### src/rtl/anc_audio_pkg.sv
// anc_audio_pkg: shared widths, FSM encoding and sample-to-duty conversion
package anc_audio_pkg;
    localparam int DATA_W   = 16;
    localparam int PWM_BITS = 10;
    localparam int MID_DUTY = 2 ** (PWM_BITS - 1);

    typedef enum logic {IDLE = 1'b0, RUN = 1'b1} state_t;

    // Top PWM_BITS bits of the sample with the sign bit flipped (offset binary)
    function automatic logic [PWM_BITS-1:0] to_duty(input logic [DATA_W-1:0] s);
        return {~s[DATA_W-1], s[DATA_W-2 -: PWM_BITS-1]};
    endfunction
endpackage

### src/rtl/anc_pwm_audio_out_if.sv
// anc_pwm_audio_out_if: valid/ready sample stream from the SPI receiver
interface anc_pwm_audio_out_if;
    import anc_audio_pkg::*;
    logic [DATA_W-1:0] SampleIn;
    logic              SampleValid;
    logic              SampleReady;
    modport master (output SampleIn, output SampleValid, input SampleReady);
    modport slave  (input SampleIn, input SampleValid, output SampleReady);
endinterface

### src/rtl/anc_pwm_carrier.sv
// anc_pwm_carrier: free-running PWM period counter with end-of-period strobe
module anc_pwm_carrier
    import anc_audio_pkg::*;
(
    input  logic                clk_i,
    input  logic                rst_ni,
    output logic [PWM_BITS-1:0] cnt_o,
    output logic                wrap_o
);
    logic [PWM_BITS-1:0] cnt_q;

    // Count 0..2**PWM_BITS-1 and roll over naturally
    always_ff @(posedge clk_i or negedge rst_ni) begin
        if (!rst_ni) cnt_q <= '0;
        else         cnt_q <= cnt_q + 1'b1;
    end

    assign cnt_o  = cnt_q;
    assign wrap_o = &cnt_q;
endmodule

### src/rtl/anc_pwm_audio_out.sv
// anc_pwm_audio_out: sample buffer + PWM speaker drive; PWM_UNDERRUN_CNT_EN adds UnderrunCount
module anc_pwm_audio_out
    import anc_audio_pkg::*;
(
    input  logic        Clk_100M,
    input  logic        ResetSwitch,
    anc_pwm_audio_out_if.slave smp,
    output logic        AudioL,
    output logic        AudioR,
    output logic        PwmActive,
`ifdef PWM_UNDERRUN_CNT_EN
    output logic [15:0] UnderrunCount,
`endif
    output logic        Underrun
);
    logic [PWM_BITS-1:0] cnt, duty_q, duty_d, pend_duty_q, pend_duty_d;
    logic                wrap, xfer, consume;
    logic                pend_v_q, pend_v_d, audio_q, audio_d, und_q, und_d;
    state_t              state_q, state_d;

    anc_pwm_carrier u_carrier (
        .clk_i  (Clk_100M),
        .rst_ni (ResetSwitch),
        .cnt_o  (cnt),
        .wrap_o (wrap)
    );

    // Transfer only into an empty slot, so it never overlaps a consuming wrap
    assign xfer    = smp.SampleValid && !pend_v_q;
    assign consume = wrap && pend_v_q;

    // Next state: duty swaps only at the period boundary to stay glitch-free
    always_comb begin
        state_d     = consume ? RUN : state_q;
        duty_d      = consume ? pend_duty_q : duty_q;
        pend_duty_d = xfer ? to_duty(smp.SampleIn) : pend_duty_q;
        pend_v_d    = xfer ? 1'b1 : (consume ? 1'b0 : pend_v_q);
        und_d       = wrap && !pend_v_q && (state_q == RUN);
        audio_d     = (state_q == RUN) && (cnt < duty_q);
    end

    // State and output registers
    always_ff @(posedge Clk_100M or negedge ResetSwitch) begin
        if (!ResetSwitch) begin
            state_q     <= IDLE;
            duty_q      <= PWM_BITS'(MID_DUTY);
            pend_duty_q <= '0;
            pend_v_q    <= 1'b0;
            audio_q     <= 1'b0;
            und_q       <= 1'b0;
        end else begin
            state_q     <= state_d;
            duty_q      <= duty_d;
            pend_duty_q <= pend_duty_d;
            pend_v_q    <= pend_v_d;
            audio_q     <= audio_d;
            und_q       <= und_d;
        end
    end

`ifdef PWM_UNDERRUN_CNT_EN
    logic [15:0] ucnt_q;

    // Saturating count of underrun pulses, updated with the pulse itself
    always_ff @(posedge Clk_100M or negedge ResetSwitch) begin
        if (!ResetSwitch) ucnt_q <= '0;
        else              ucnt_q <= ucnt_q + {15'd0, und_d && !(&ucnt_q)};
    end

    assign UnderrunCount = ucnt_q;
`endif

    assign smp.SampleReady = !pend_v_q;
    assign AudioL          = audio_q;
    assign AudioR          = audio_q;
    assign PwmActive       = (state_q == RUN);
    assign Underrun        = und_q;
endmodule

### src/flat_wrapper.sv
// flat-port wrapper written by rule: the top's interface ports become plain ports
module anc_pwm_audio_out_flat import anc_audio_pkg::*;
  (Clk_100M, ResetSwitch, AudioL, AudioR, PwmActive, Underrun, smp_SampleIn, smp_SampleValid, smp_SampleReady);
  anc_pwm_audio_out_if smp_i ();
  input  logic Clk_100M;
  input  logic ResetSwitch;
  output logic AudioL;
  output logic AudioR;
  output logic PwmActive;
  output logic Underrun;
  input wire logic [$bits(smp_i.SampleIn)-1:0] smp_SampleIn;
  input wire logic [$bits(smp_i.SampleValid)-1:0] smp_SampleValid;
  output wire logic [$bits(smp_i.SampleReady)-1:0] smp_SampleReady;
  assign smp_i.SampleIn = smp_SampleIn;
  assign smp_i.SampleValid = smp_SampleValid;
  assign smp_SampleReady = smp_i.SampleReady;
  anc_pwm_audio_out u_core (.Clk_100M(Clk_100M), .ResetSwitch(ResetSwitch), .smp(smp_i), .AudioL(AudioL), .AudioR(AudioR), .PwmActive(PwmActive), .Underrun(Underrun));
endmodule
### config.mk
export PLATFORM = asap7
export DESIGN_NAME = anc_pwm_audio_out_flat
export DESIGN_NICKNAME = d
export VERILOG_FILES = /design/src/rtl/anc_audio_pkg.sv /design/src/rtl/anc_pwm_audio_out_if.sv /design/src/rtl/anc_pwm_carrier.sv /design/src/rtl/anc_pwm_audio_out.sv /design/src/flat_wrapper.sv
export SDC_FILE = /design/constraint.sdc
export NUM_CORES = 1
export LEC_CHECK = 0
export ABC_AREA = 1
export BUFFER_PORTS_ARGS = -buffer_cell BUFx2_ASAP7_75t_R
export CAP_MARGIN = 10
export CORE_ASPECT_RATIO = 1.2
export CORE_MARGIN = 2
export CORE_UTILIZATION = 25
export CORNER = WC
export CTS_CLUSTER_DIAMETER = 10
export DETAILED_ROUTE_END_ITERATION = 7
export GPL_TIMING_DRIVEN = 0
export PLACE_DENSITY_LB_ADDON = 0.1
export SETUP_SLACK_MARGIN = 2.0
export SYNTH_ARGS = -nofsm -noshare
export SYNTH_HDL_FRONTEND = slang
export SYNTH_HIERARCHICAL = 1
export SYNTH_MINIMUM_KEEP_SIZE = 0
export SYNTH_SLANG_ARGS = --single-unit
### constraint.sdc
# times in ps, capacitances in fF
create_clock -name Clk_100M -period 420 [get_ports Clk_100M]
set_input_delay 84 -clock Clk_100M [delete_from_list [all_inputs] [get_ports Clk_100M]]
set_output_delay 84 -clock Clk_100M [all_outputs]
set_load 1 [all_outputs]
==> run metrics, run 1 <==
status=complete, no violations; DR vias/cell=4.81; CTS tree=built; Req. time, crit path=472 ps; worst hold slack=31.3 ps; Worst Setup End Kind=register; Nets=249; final worst setup slack=19.5 ps; Die Area=200 µm²; Area growth, synth to finish=25.9%; cts hold-fix bufs=0; via count=1495; Final Routed Wirelength=437 µm; Root Driver=BUFx4; PwrDens=4390 mW/mm²; VDD IR-drop max=1.22 mV; yosys warns=34; Chip Height=15.1 µm; row cnt=40; routed len/inst=1.41 µm; final count of negative-setup-slack endpoints=0; HP Class=in2reg; First DRT Iteration DRCs=46; Ports=24; period utilisation layout=95.4%; WL M2=172 µm; Max Transition Viols Final=0; maximum clock insertion buffer count=2; post-synthesis sequential area ratio=50.3%; share of cells above drive strength 1=29.0%; Avg Cell Area, Syn=0.153 µm²; Starting Density=25.9%; worst relative slew slack=27.7%; # DRC=0; crit path launch type=register; slowest cell delay on critical path=97 ps; first-pass GRT wire length=723 µm; Final Hold Fails=0; Setup Slack @ Placement=-41.4 ps; maxcap violations=0; CTS sink count=34; Slew @ Worst Pin=231 ps; CTS Buf Count=5; distinct cell type count after synthesis=26; WL M3=231 µm; antenna-violating nets left=0; Max Fclk=2500 MHz; Bufs and invs on worst path=1; Synth Cell Area=25.6 µm²; CORE AREA=99.1 µm²; remaining global-route overflow=0; Post-Synthesis Cells=167; RePlAce Congestion=0.505; Crit path max-delay family=simple AND/OR/NAND/NOR gates; WL M4=19 µm; #FFs+latches synth=34; Die W=13.2 µm; crit-path most repeated cell=NAND2x2; CP max FO=10; slowest stage cell, crit path=DFFASRHQNx1; Final Critical Period=400 ps; DR pass1 iterations=2; worst skew pair latency=79 ps; ANT cells=0; HPWL reported at the end of detailed placement=321 µm; Global Route Usage Sum=2.87%; crit path cell chain=NOR2x1 -> NAND2x2 -> NOR2x2 -> AND3x4 -> NAND2x2 -> BUFx12f -> OA21x2; CP Class=reg2reg; Port Buffers=17; vias in the first global route=1427; largest net degree at the start of global routing=35; P_leak=0.353 µW; H-tree levels=2; RSZ-0062 raised after global routing=false; WP data arrival=452 ps; clk_skew=4.34 ps; Worst-path clk slew=32 ps
-- timing repair --
item / 4_1_cts / 5_1_grt
pin swaps: 1 / 2
setup buffers: 4 / 2
gates resized for setup: 2 / 1
gates cloned: 1 / 0
endpoints found under the hold margin: 0 / 0
endpoints found under the setup margin: 12 / 11
-- metal layers --
metal | share of wire, % | vias to the layer above | global-route usage (%)
M4 | 4.3 | 9 | 1.18
M7 | 0 | - | 0
M5 | 3.2 | 0 | 1.31
M1 | - | 618 | -
M3 | 53 | 31 | 6.06
M2 | 39 | 837 | 5.43
M6 | 0 | 0 | 0
-- placed cells by master (no fill, tap or decap), drive strengths merged, types with 5 or more instances in the layout --
| cell type | n |
|---|---|
| OAI21 | 6 |
| NAND2 | 23 |
| OA21 | 7 |
| TIEHI | 34 |
| INV | 23 |
| AND3 | 12 |
| AO21 | 13 |
| XOR2 | 6 |
| AND2 | 5 |
| AOI21 | 8 |
| NOR2 | 17 |
| DFFASRHQN | 34 |
| BUF | 34 |
-- worst reg2reg max path: stages (launching register included) --
cell and delay [ps]:
DFFASRHQNx1 97, NOR2x1 40, NAND2x2 36, NOR2x2 35
AND3x4 54, NAND2x2 39, BUFx12f 39, OA21x2 33
-- through the flow --
stage	power [µW]	instance area (µm²)	setup TNS (ps)	util, %	instances
CTS	144	32.0	0	32.3	309
floorplan	80.2	27.0	0	-	199
finish	142	32.3	0	32.5	311
global route	148	32.3	0	32.5	311
detailed placement	85.3	30.6	-357	30.9	296
global placement	85.2	30.6	-379	30.9	296
-- final cells by class --
| class | count | area (µm²) |
|---|---|---|
| Buffer | 3 | 0.598 |
| Clock buffer | 8 | 0.962 |
| Fill cell | 521 | 66.9 |
| Inverter | 23 | 1.15 |
| Multi-Input combinational cell | 106 | 11.2 |
| Sequential cell | 34 | 12.9 |
| Tap cell | 80 | 2.33 |
| Tie cell | 34 | 1.49 |
| Timing Repair Buffer | 23 | 1.68 |
-- registers in the layout, indices dropped and copies added (netlist names) --
register / count
u_core/pend_duty_q: 10
u_core/Underrun: 1
u_core/AudioL: 1
u_core/duty_q: 10
u_core/pend_v_q: 1
u_core/PwmActive: 1
u_core/u_carrier/cnt_o: 10
-- cells by family (layout without fill, tap and decap cells) --
kind of cell | after synthesis | after routing | synth area share (%)
compound gates | 36 | 36 | 14.7
flops | 34 | 34 | 50.3
xor+xnor | 8 | 8 | 5.01
simple gates | 60 | 61 | 22.3
other cells | 2 | 34 | 0.341
fa+ha+maj | 1 | 1 | 0.512
buf+inv | 26 | 57 | 6.83
-- power breakdown --
| group | internal, µW | switching [µW] | total (µW) |
|---|---|---|---|
| combinational | 8.80 | 10.3 | 19.4 |
| clock | 32.6 | 25.3 | 57.9 |
| sequential | 60.8 | 3.64 | 64.5 |
-- synth_stat cells, drive strengths merged --
cell,instances,share of area [%]
INV,23,4.5
OR2,2,0.68
NAND2,22,8.0
TIEHI,2,0.34
AND3,12,4.1
OA21,7,2.8
NAND3,1,0.63
NOR2,17,6.3
NOR3,1,0.63
XNOR2,2,1.3
OAI21,6,2.7
AO21,13,4.4
MAJ,1,0.51
OAI22,1,0.57
AOI22,1,0.57
BUF,3,2.3
DFFASRHQN,34,50
AOI21,8,3.6
XOR2,6,3.8
AND2,5,2.0
-- worst paths after layout --
path / from / endpoint / slack, ps / cells past startpoint
setup / recovery: u_core/u_carrier/cnt_o[3]$_DFF_PN0_ / u_core/duty_q[8]$_DFFE_PN0P_ / 20 / 7
hold / removal: smp_SampleIn[13] / u_core/pend_duty_q[7]$_DFFE_PN0P_ / 31 / 2
setup reg to reg: u_core/u_carrier/cnt_o[3]$_DFF_PN0_ / u_core/duty_q[8]$_DFFE_PN0P_ / 20 / 7
hold reg to reg: u_core/pend_duty_q[0]$_DFFE_PN0P_ / u_core/duty_q[0]$_DFFE_PN0P_ / 84 / 1
max in group asynchronous: ResetSwitch / u_core/duty_q[9]$_DFFE_PN1P_ / 270 / 1
min in group asynchronous: ResetSwitch / u_core/u_carrier/cnt_o[5]$_DFF_PN0_ / 49 / 1
No activity file was read; power rests on OpenSTA's default activity.
==> inputs of run 2 (changes only) <==
==> constraint.sdc (replaced) <==
# times in ps, capacitances in fF
create_clock -name Clk_100M -period 380 [get_ports Clk_100M]
set_input_delay 76 -clock Clk_100M [delete_from_list [all_inputs] [get_ports Clk_100M]]
set_output_delay 76 -clock Clk_100M [all_outputs]
set_load 1 [all_outputs]
==> run metrics, run 2 (synthesis results as in run 1) <==
Final Hold Fails=0; DR pass1 iterations=2; Final Routed Wirelength=453 µm; CTS tree=built; first-pass GRT wire length=736 µm; Pint=113 µW; RePlAce Congestion=0.506; final count of negative-setup-slack endpoints=0; part of the power in combinational logic=13.7%; P_leak=0.383 µW; ANT cells=0; Crit path max-delay family=simple AND/OR/NAND/NOR gates; worst relative slew slack=26.4%; post-route insts no fill=320; sw power=43.3 µW; Final Critical Period=371 ps; vias in the first global route=1467; RSZ-0062 raised after global routing=true; Ports=24; Max Fclk=2700 MHz; Inst Count DP=296; WL M2=181 µm; CTS sink count=34; Max Transition Viols Final=0; Port Buffers=17; crit path launch type=register; cts hold-fix bufs=0; share of cells above drive strength 1=31.7%; Die Area=200 µm²; Nets=259; CORE AREA=99.1 µm²; period utilisation layout=97.6%; maxcap violations=0; antenna-violating nets left=0; Bufs and invs on worst path=1; CP max FO=6; CTS Buf Count=5; remaining global-route overflow=0; CP Class=reg2reg; WL M3=237 µm; commonest cells after routing, fill and taps aside=DFFASRHQNx1, TIEHIx1, BUFx2, NAND2x1, INVx1; First DRT Iteration DRCs=34; Slew @ Worst Pin=236 ps; slowest stage cell, crit path=DFFASRHQNx1; largest net degree at the start of global routing=35; status=complete, no violations; H-tree levels=2; worst hold slack=23.2 ps; Max Used Layer=M5; Worst Setup End Kind=register; routed len/inst=1.42 µm; Worst-path clk slew=32 ps; Global Route Usage Sum=2.95%; Req. time, crit path=434 ps; # DRC=0; clock network power share=40.8%; Starting Density=25.9%; clk_skew=4.40 ps; Area growth, synth to finish=29.5%; VDD IR-drop max=1.36 mV; WP data arrival=425 ps; HP Class=in2reg; Die W=13.2 µm; Root Driver=BUFx4; via count=1536; maximum clock insertion buffer count=2; slowest cell delay on critical path=97 ps; DR vias/cell=4.80; Sw Ratio=27.7%; Sequential Power Share=45.5%; worst skew pair latency=79 ps; Chip Height=15.1 µm; PwrDens=4710 mW/mm²; WL M4=20 µm; crit path cell chain=NOR2x1 -> NAND2x2 -> NOR2x2 -> AND3x4 -> NAND2x2 -> BUFx6f -> OA21x2; row cnt=40; crit-path most repeated cell=NAND2x2; HPWL reported at the end of detailed placement=319 µm
-- run 2: repair_timing --
action | 4_1_cts | 5_1_grt
pin swaps | 8 | 4
setup buffers | 14 | 1
cloned | 2 | 0
resized for setup | 4 | 1
endpoints found under the setup margin | 12 | 8
-- run 2: cell type report --
class | instances | area [µm²]
clock buffer | 7 | 0.919
sequential | 34 | 12.9
buffer | 3 | 0.598
tap | 80 | 2.33
tie | 34 | 1.49
fill | 523 | 66.0
inverter | 23 | 1.15
timing repair buffer | 33 | 2.64
multi-input combinational | 106 | 11.2
-- run 2: per-stage QoR --
step / util [%] / instance area (µm²) / total power (µW) / TNS (ps) / setup slack [ps]
2_1_floorplan: - / 27.0 / 88.6 / -187 / -21.9
3_3_place_gp: 30.9 / 30.6 / 94.1 / -651 / -63.0
3_5_place_dp: 30.9 / 30.6 / 94.2 / -631 / -61.1
4_1_cts: 33.4 / 33.1 / 159 / 0 / 3.13
5_1_grt: 33.5 / 33.2 / 163 / -19.1 / -4.95
6_report: 33.5 / 33.2 / 156 / 0 / 9.08
-- run 2: path summary, 6_finish.rpt --
kind | startpoint | end | slack (ps) | cells past startpoint
max | u_core/u_carrier/cnt_o[3]$_DFF_PN0_ | u_core/duty_q[5]$_DFFE_PN0P_ | 9 | 7
min | smp_SampleIn[7] | u_core/pend_duty_q[1]$_DFFE_PN0P_ | 23 | 2
max reg2reg | u_core/u_carrier/cnt_o[3]$_DFF_PN0_ | u_core/duty_q[5]$_DFFE_PN0P_ | 9 | 7
min reg2reg | u_core/pend_duty_q[0]$_DFFE_PN0P_ | u_core/duty_q[0]$_DFFE_PN0P_ | 84 | 1
max in group asynchronous | ResetSwitch | u_core/duty_q[9]$_DFFE_PN1P_ | 235 | 1
min in group asynchronous | ResetSwitch | u_core/duty_q[4]$_DFFE_PN0P_ | 39 | 1
-- run 2: layer usage --
| metal | track usage [%] | up-vias |
|---|---|---|
| M1 | - | 637 |
| M4 | 1.18 | 9 |
| M2 | 5.54 | 865 |
| M5 | 1.31 | 0 |
| M3 | 6.33 | 25 |
| M7 | 0 | - |
| M6 | 0 | 0 |
-- run 2: power by group through the flow --
stage	clock, µW	combinational (µW)	sequential [µW]
2_1_floorplan	0	16.2	72.4
3_3_place_gp	0	21.2	72.9
3_5_place_dp	0	21.3	72.9
4_1_cts	66.0	21.7	71.3
5_1_grt	68.4	22.9	71.6
6_report	63.8	21.4	71.2
==> inputs of run 3 (changes only) <==
--- a/config.mk
+++ b/config.mk
@@ -8,11 +8,12 @@
 export ABC_AREA = 1
 export BUFFER_PORTS_ARGS = -buffer_cell BUFx2_ASAP7_75t_R
 export CAP_MARGIN = 10
-export CORE_ASPECT_RATIO = 1.2
+export CORE_ASPECT_RATIO = 1.4
 export CORE_MARGIN = 2
-export CORE_UTILIZATION = 25
+export CORE_UTILIZATION = 45
 export CORNER = WC
 export CTS_CLUSTER_DIAMETER = 10
+export CTS_CLUSTER_SIZE = 25
 export DETAILED_ROUTE_END_ITERATION = 7
 export GPL_TIMING_DRIVEN = 0
 export PLACE_DENSITY_LB_ADDON = 0.1
==> run metrics, run 3 (synthesis results as in run 1) <==
Slew @ Worst Pin=230 ps; worst relative slew slack=28.1%; # DRC=0; First DRT Iteration DRCs=16; Starting Density=47.0%; Global Route Usage Sum=3.98%; first-pass GRT wire length=679 µm; status=complete, no violations; period utilisation layout=98.4%; RSZ-0062 raised after global routing=true; Final Hold Fails=0; share of cells above drive strength 1=31.1%; Req. time, crit path=428 ps; largest net degree at the start of global routing=35; Die W=10.4 µm; Die Area=134 µm²; HP Class=in2reg; CTS sink count=34; ANT cells=0; slowest cell delay on critical path=102 ps; Port Buffers=17; CORE AREA=54.6 µm²; PwrDens=4140 mW/mm²; HPWL reported at the end of detailed placement=305 µm; vias in the first global route=1508; WL M4=32 µm; VDD IR-drop max=1.27 mV; crit path cell chain=NOR2x1 -> NAND2x1 -> NOR2x2 -> AND3x4 -> NAND2x2 -> BUFx6f -> OA21x2; Worst-path clk slew=50 ps; crit path launch type=register; Chip Height=12.9 µm; Worst Setup End Kind=register; Max Transition Viols Final=0; WP data arrival=422 ps; design area=32.1 µm²; via count=1549; Ports=24; Post-DP Area=30.2 µm²; commonest cells after routing, fill and taps aside=BUFx2, DFFASRHQNx1, TIEHIx1, NAND2x1, INVx1; slowest stage cell, crit path=DFFASRHQNx1; Crit path max-delay family=simple AND/OR/NAND/NOR gates; CTS tree=built; worst skew pair latency=77 ps; Bufs and invs on worst path=1; commonest non-fill, non-tap cell in the layout=BUFx2; row cnt=32; Multi-input gate area=11.2 µm²; DR pass1 iterations=3; fillers=293; Nets=257; Final Routed Wirelength=414 µm; PnR Total Power=133 µW; Max Fclk=2670 MHz; WL M3=239 µm; maxcap violations=0; CP Class=reg2reg; P_leak=0.364 µW; register area=12.9 µm²; DR vias/cell=5.13; final count of negative-setup-slack endpoints=0; CP max FO=5; clk_skew=8.06 ps; RePlAce Congestion=0.514; WL M2=134 µm; remaining global-route overflow=0; CTS Buf Count=5; routed len/inst=1.37 µm; Final Critical Period=374 ps; maximum clock insertion buffer count=2; Root Driver=BUFx2; Area growth, synth to finish=25.2%; antenna-violating nets left=0; H-tree levels=2; Setup TNS=0 ps
-- run 3: cell count changes in the layout (fill, tap and decap cells not counted), sizes merged --
cell / change
INV: +1
BUF: -3
-- run 3: stage by stage --
| stage | hold WS, ps | utilization (%) | setup slack, ps | cells |
|---|---|---|---|---|
| floorplan | 33.2 | - | -21.9 | 199 |
| global placement | 84.6 | 55.2 | -50.1 | 280 |
| detailed placement | 87.8 | 55.2 | -52.6 | 280 |
| CTS | 20.7 | 58.1 | 5.04 | 298 |
| global route | 14.1 | 58.8 | -5.71 | 302 |
| finish | 23.0 | 58.8 | 6.05 | 302 |
-- run 3: power breakdown --
group          leakage [µW]  internal, µW  switching [µW]
sequential           0.0712          66.9            4.19
clock               0.00707          13.6            26.6
combinational         0.286          9.74            11.6
-- run 3: timing repair --
item                       4_1_cts  5_1_grt
setup buffers                   10        3
pin swaps                        4        5
setup endpoints to repair       12        7
gates resized for setup          2        2
hold buffers                     0        0
gates cloned                     1        1
-- run 3: cell type report --
class	instances	area share (%)
clock buffers	6	1.36
flip-flops and latches	34	40.2
repair buffers	31	7.50
clock inverters	1	0.273
inverters	23	3.59
well taps	64	5.82
tie cells	34	4.63
multi-input cells	106	34.8
plain buffers	3	1.86
-- run 3: final timing paths --
check | slack, ps | startpoint | depth (start not counted) | endpoint
setup / recovery | 6 | u_core/u_carrier/cnt_o[7]$_DFF_PN0_ | 7 | u_core/duty_q[5]$_DFFE_PN0P_
hold / removal | 23 | smp_SampleIn[13] | 2 | u_core/pend_duty_q[7]$_DFFE_PN0P_
setup reg to reg | 6 | u_core/u_carrier/cnt_o[7]$_DFF_PN0_ | 7 | u_core/duty_q[5]$_DFFE_PN0P_
hold reg to reg | 86 | u_core/pend_duty_q[9]$_DFFE_PN0P_ | 1 | u_core/pend_duty_q[9]$_DFFE_PN0P_
max in group asynchronous | 245 | ResetSwitch | 1 | u_core/duty_q[9]$_DFFE_PN1P_
min in group asynchronous | 31 | ResetSwitch | 1 | u_core/u_carrier/cnt_o[8]$_DFF_PN0_
-- run 3: worst register-to-register path: stages, from the launching register on --
cell,delay [ps]
DFFASRHQNx1,102
NOR2x1,31
NAND2x1,33
NOR2x2,23
AND3x4,45
NAND2x2,39
BUFx6f,42
OA21x2,32
-- run 3: layer usage --
metal	up-vias	GRT usage (%)	share of wire, %
M4	10	2.04	7.7
M5	0	1.30	1.7
M7	-	0	0
M6	0	0	0
M3	43	9.33	58
M1	633	-	-
M2	863	6.57	32
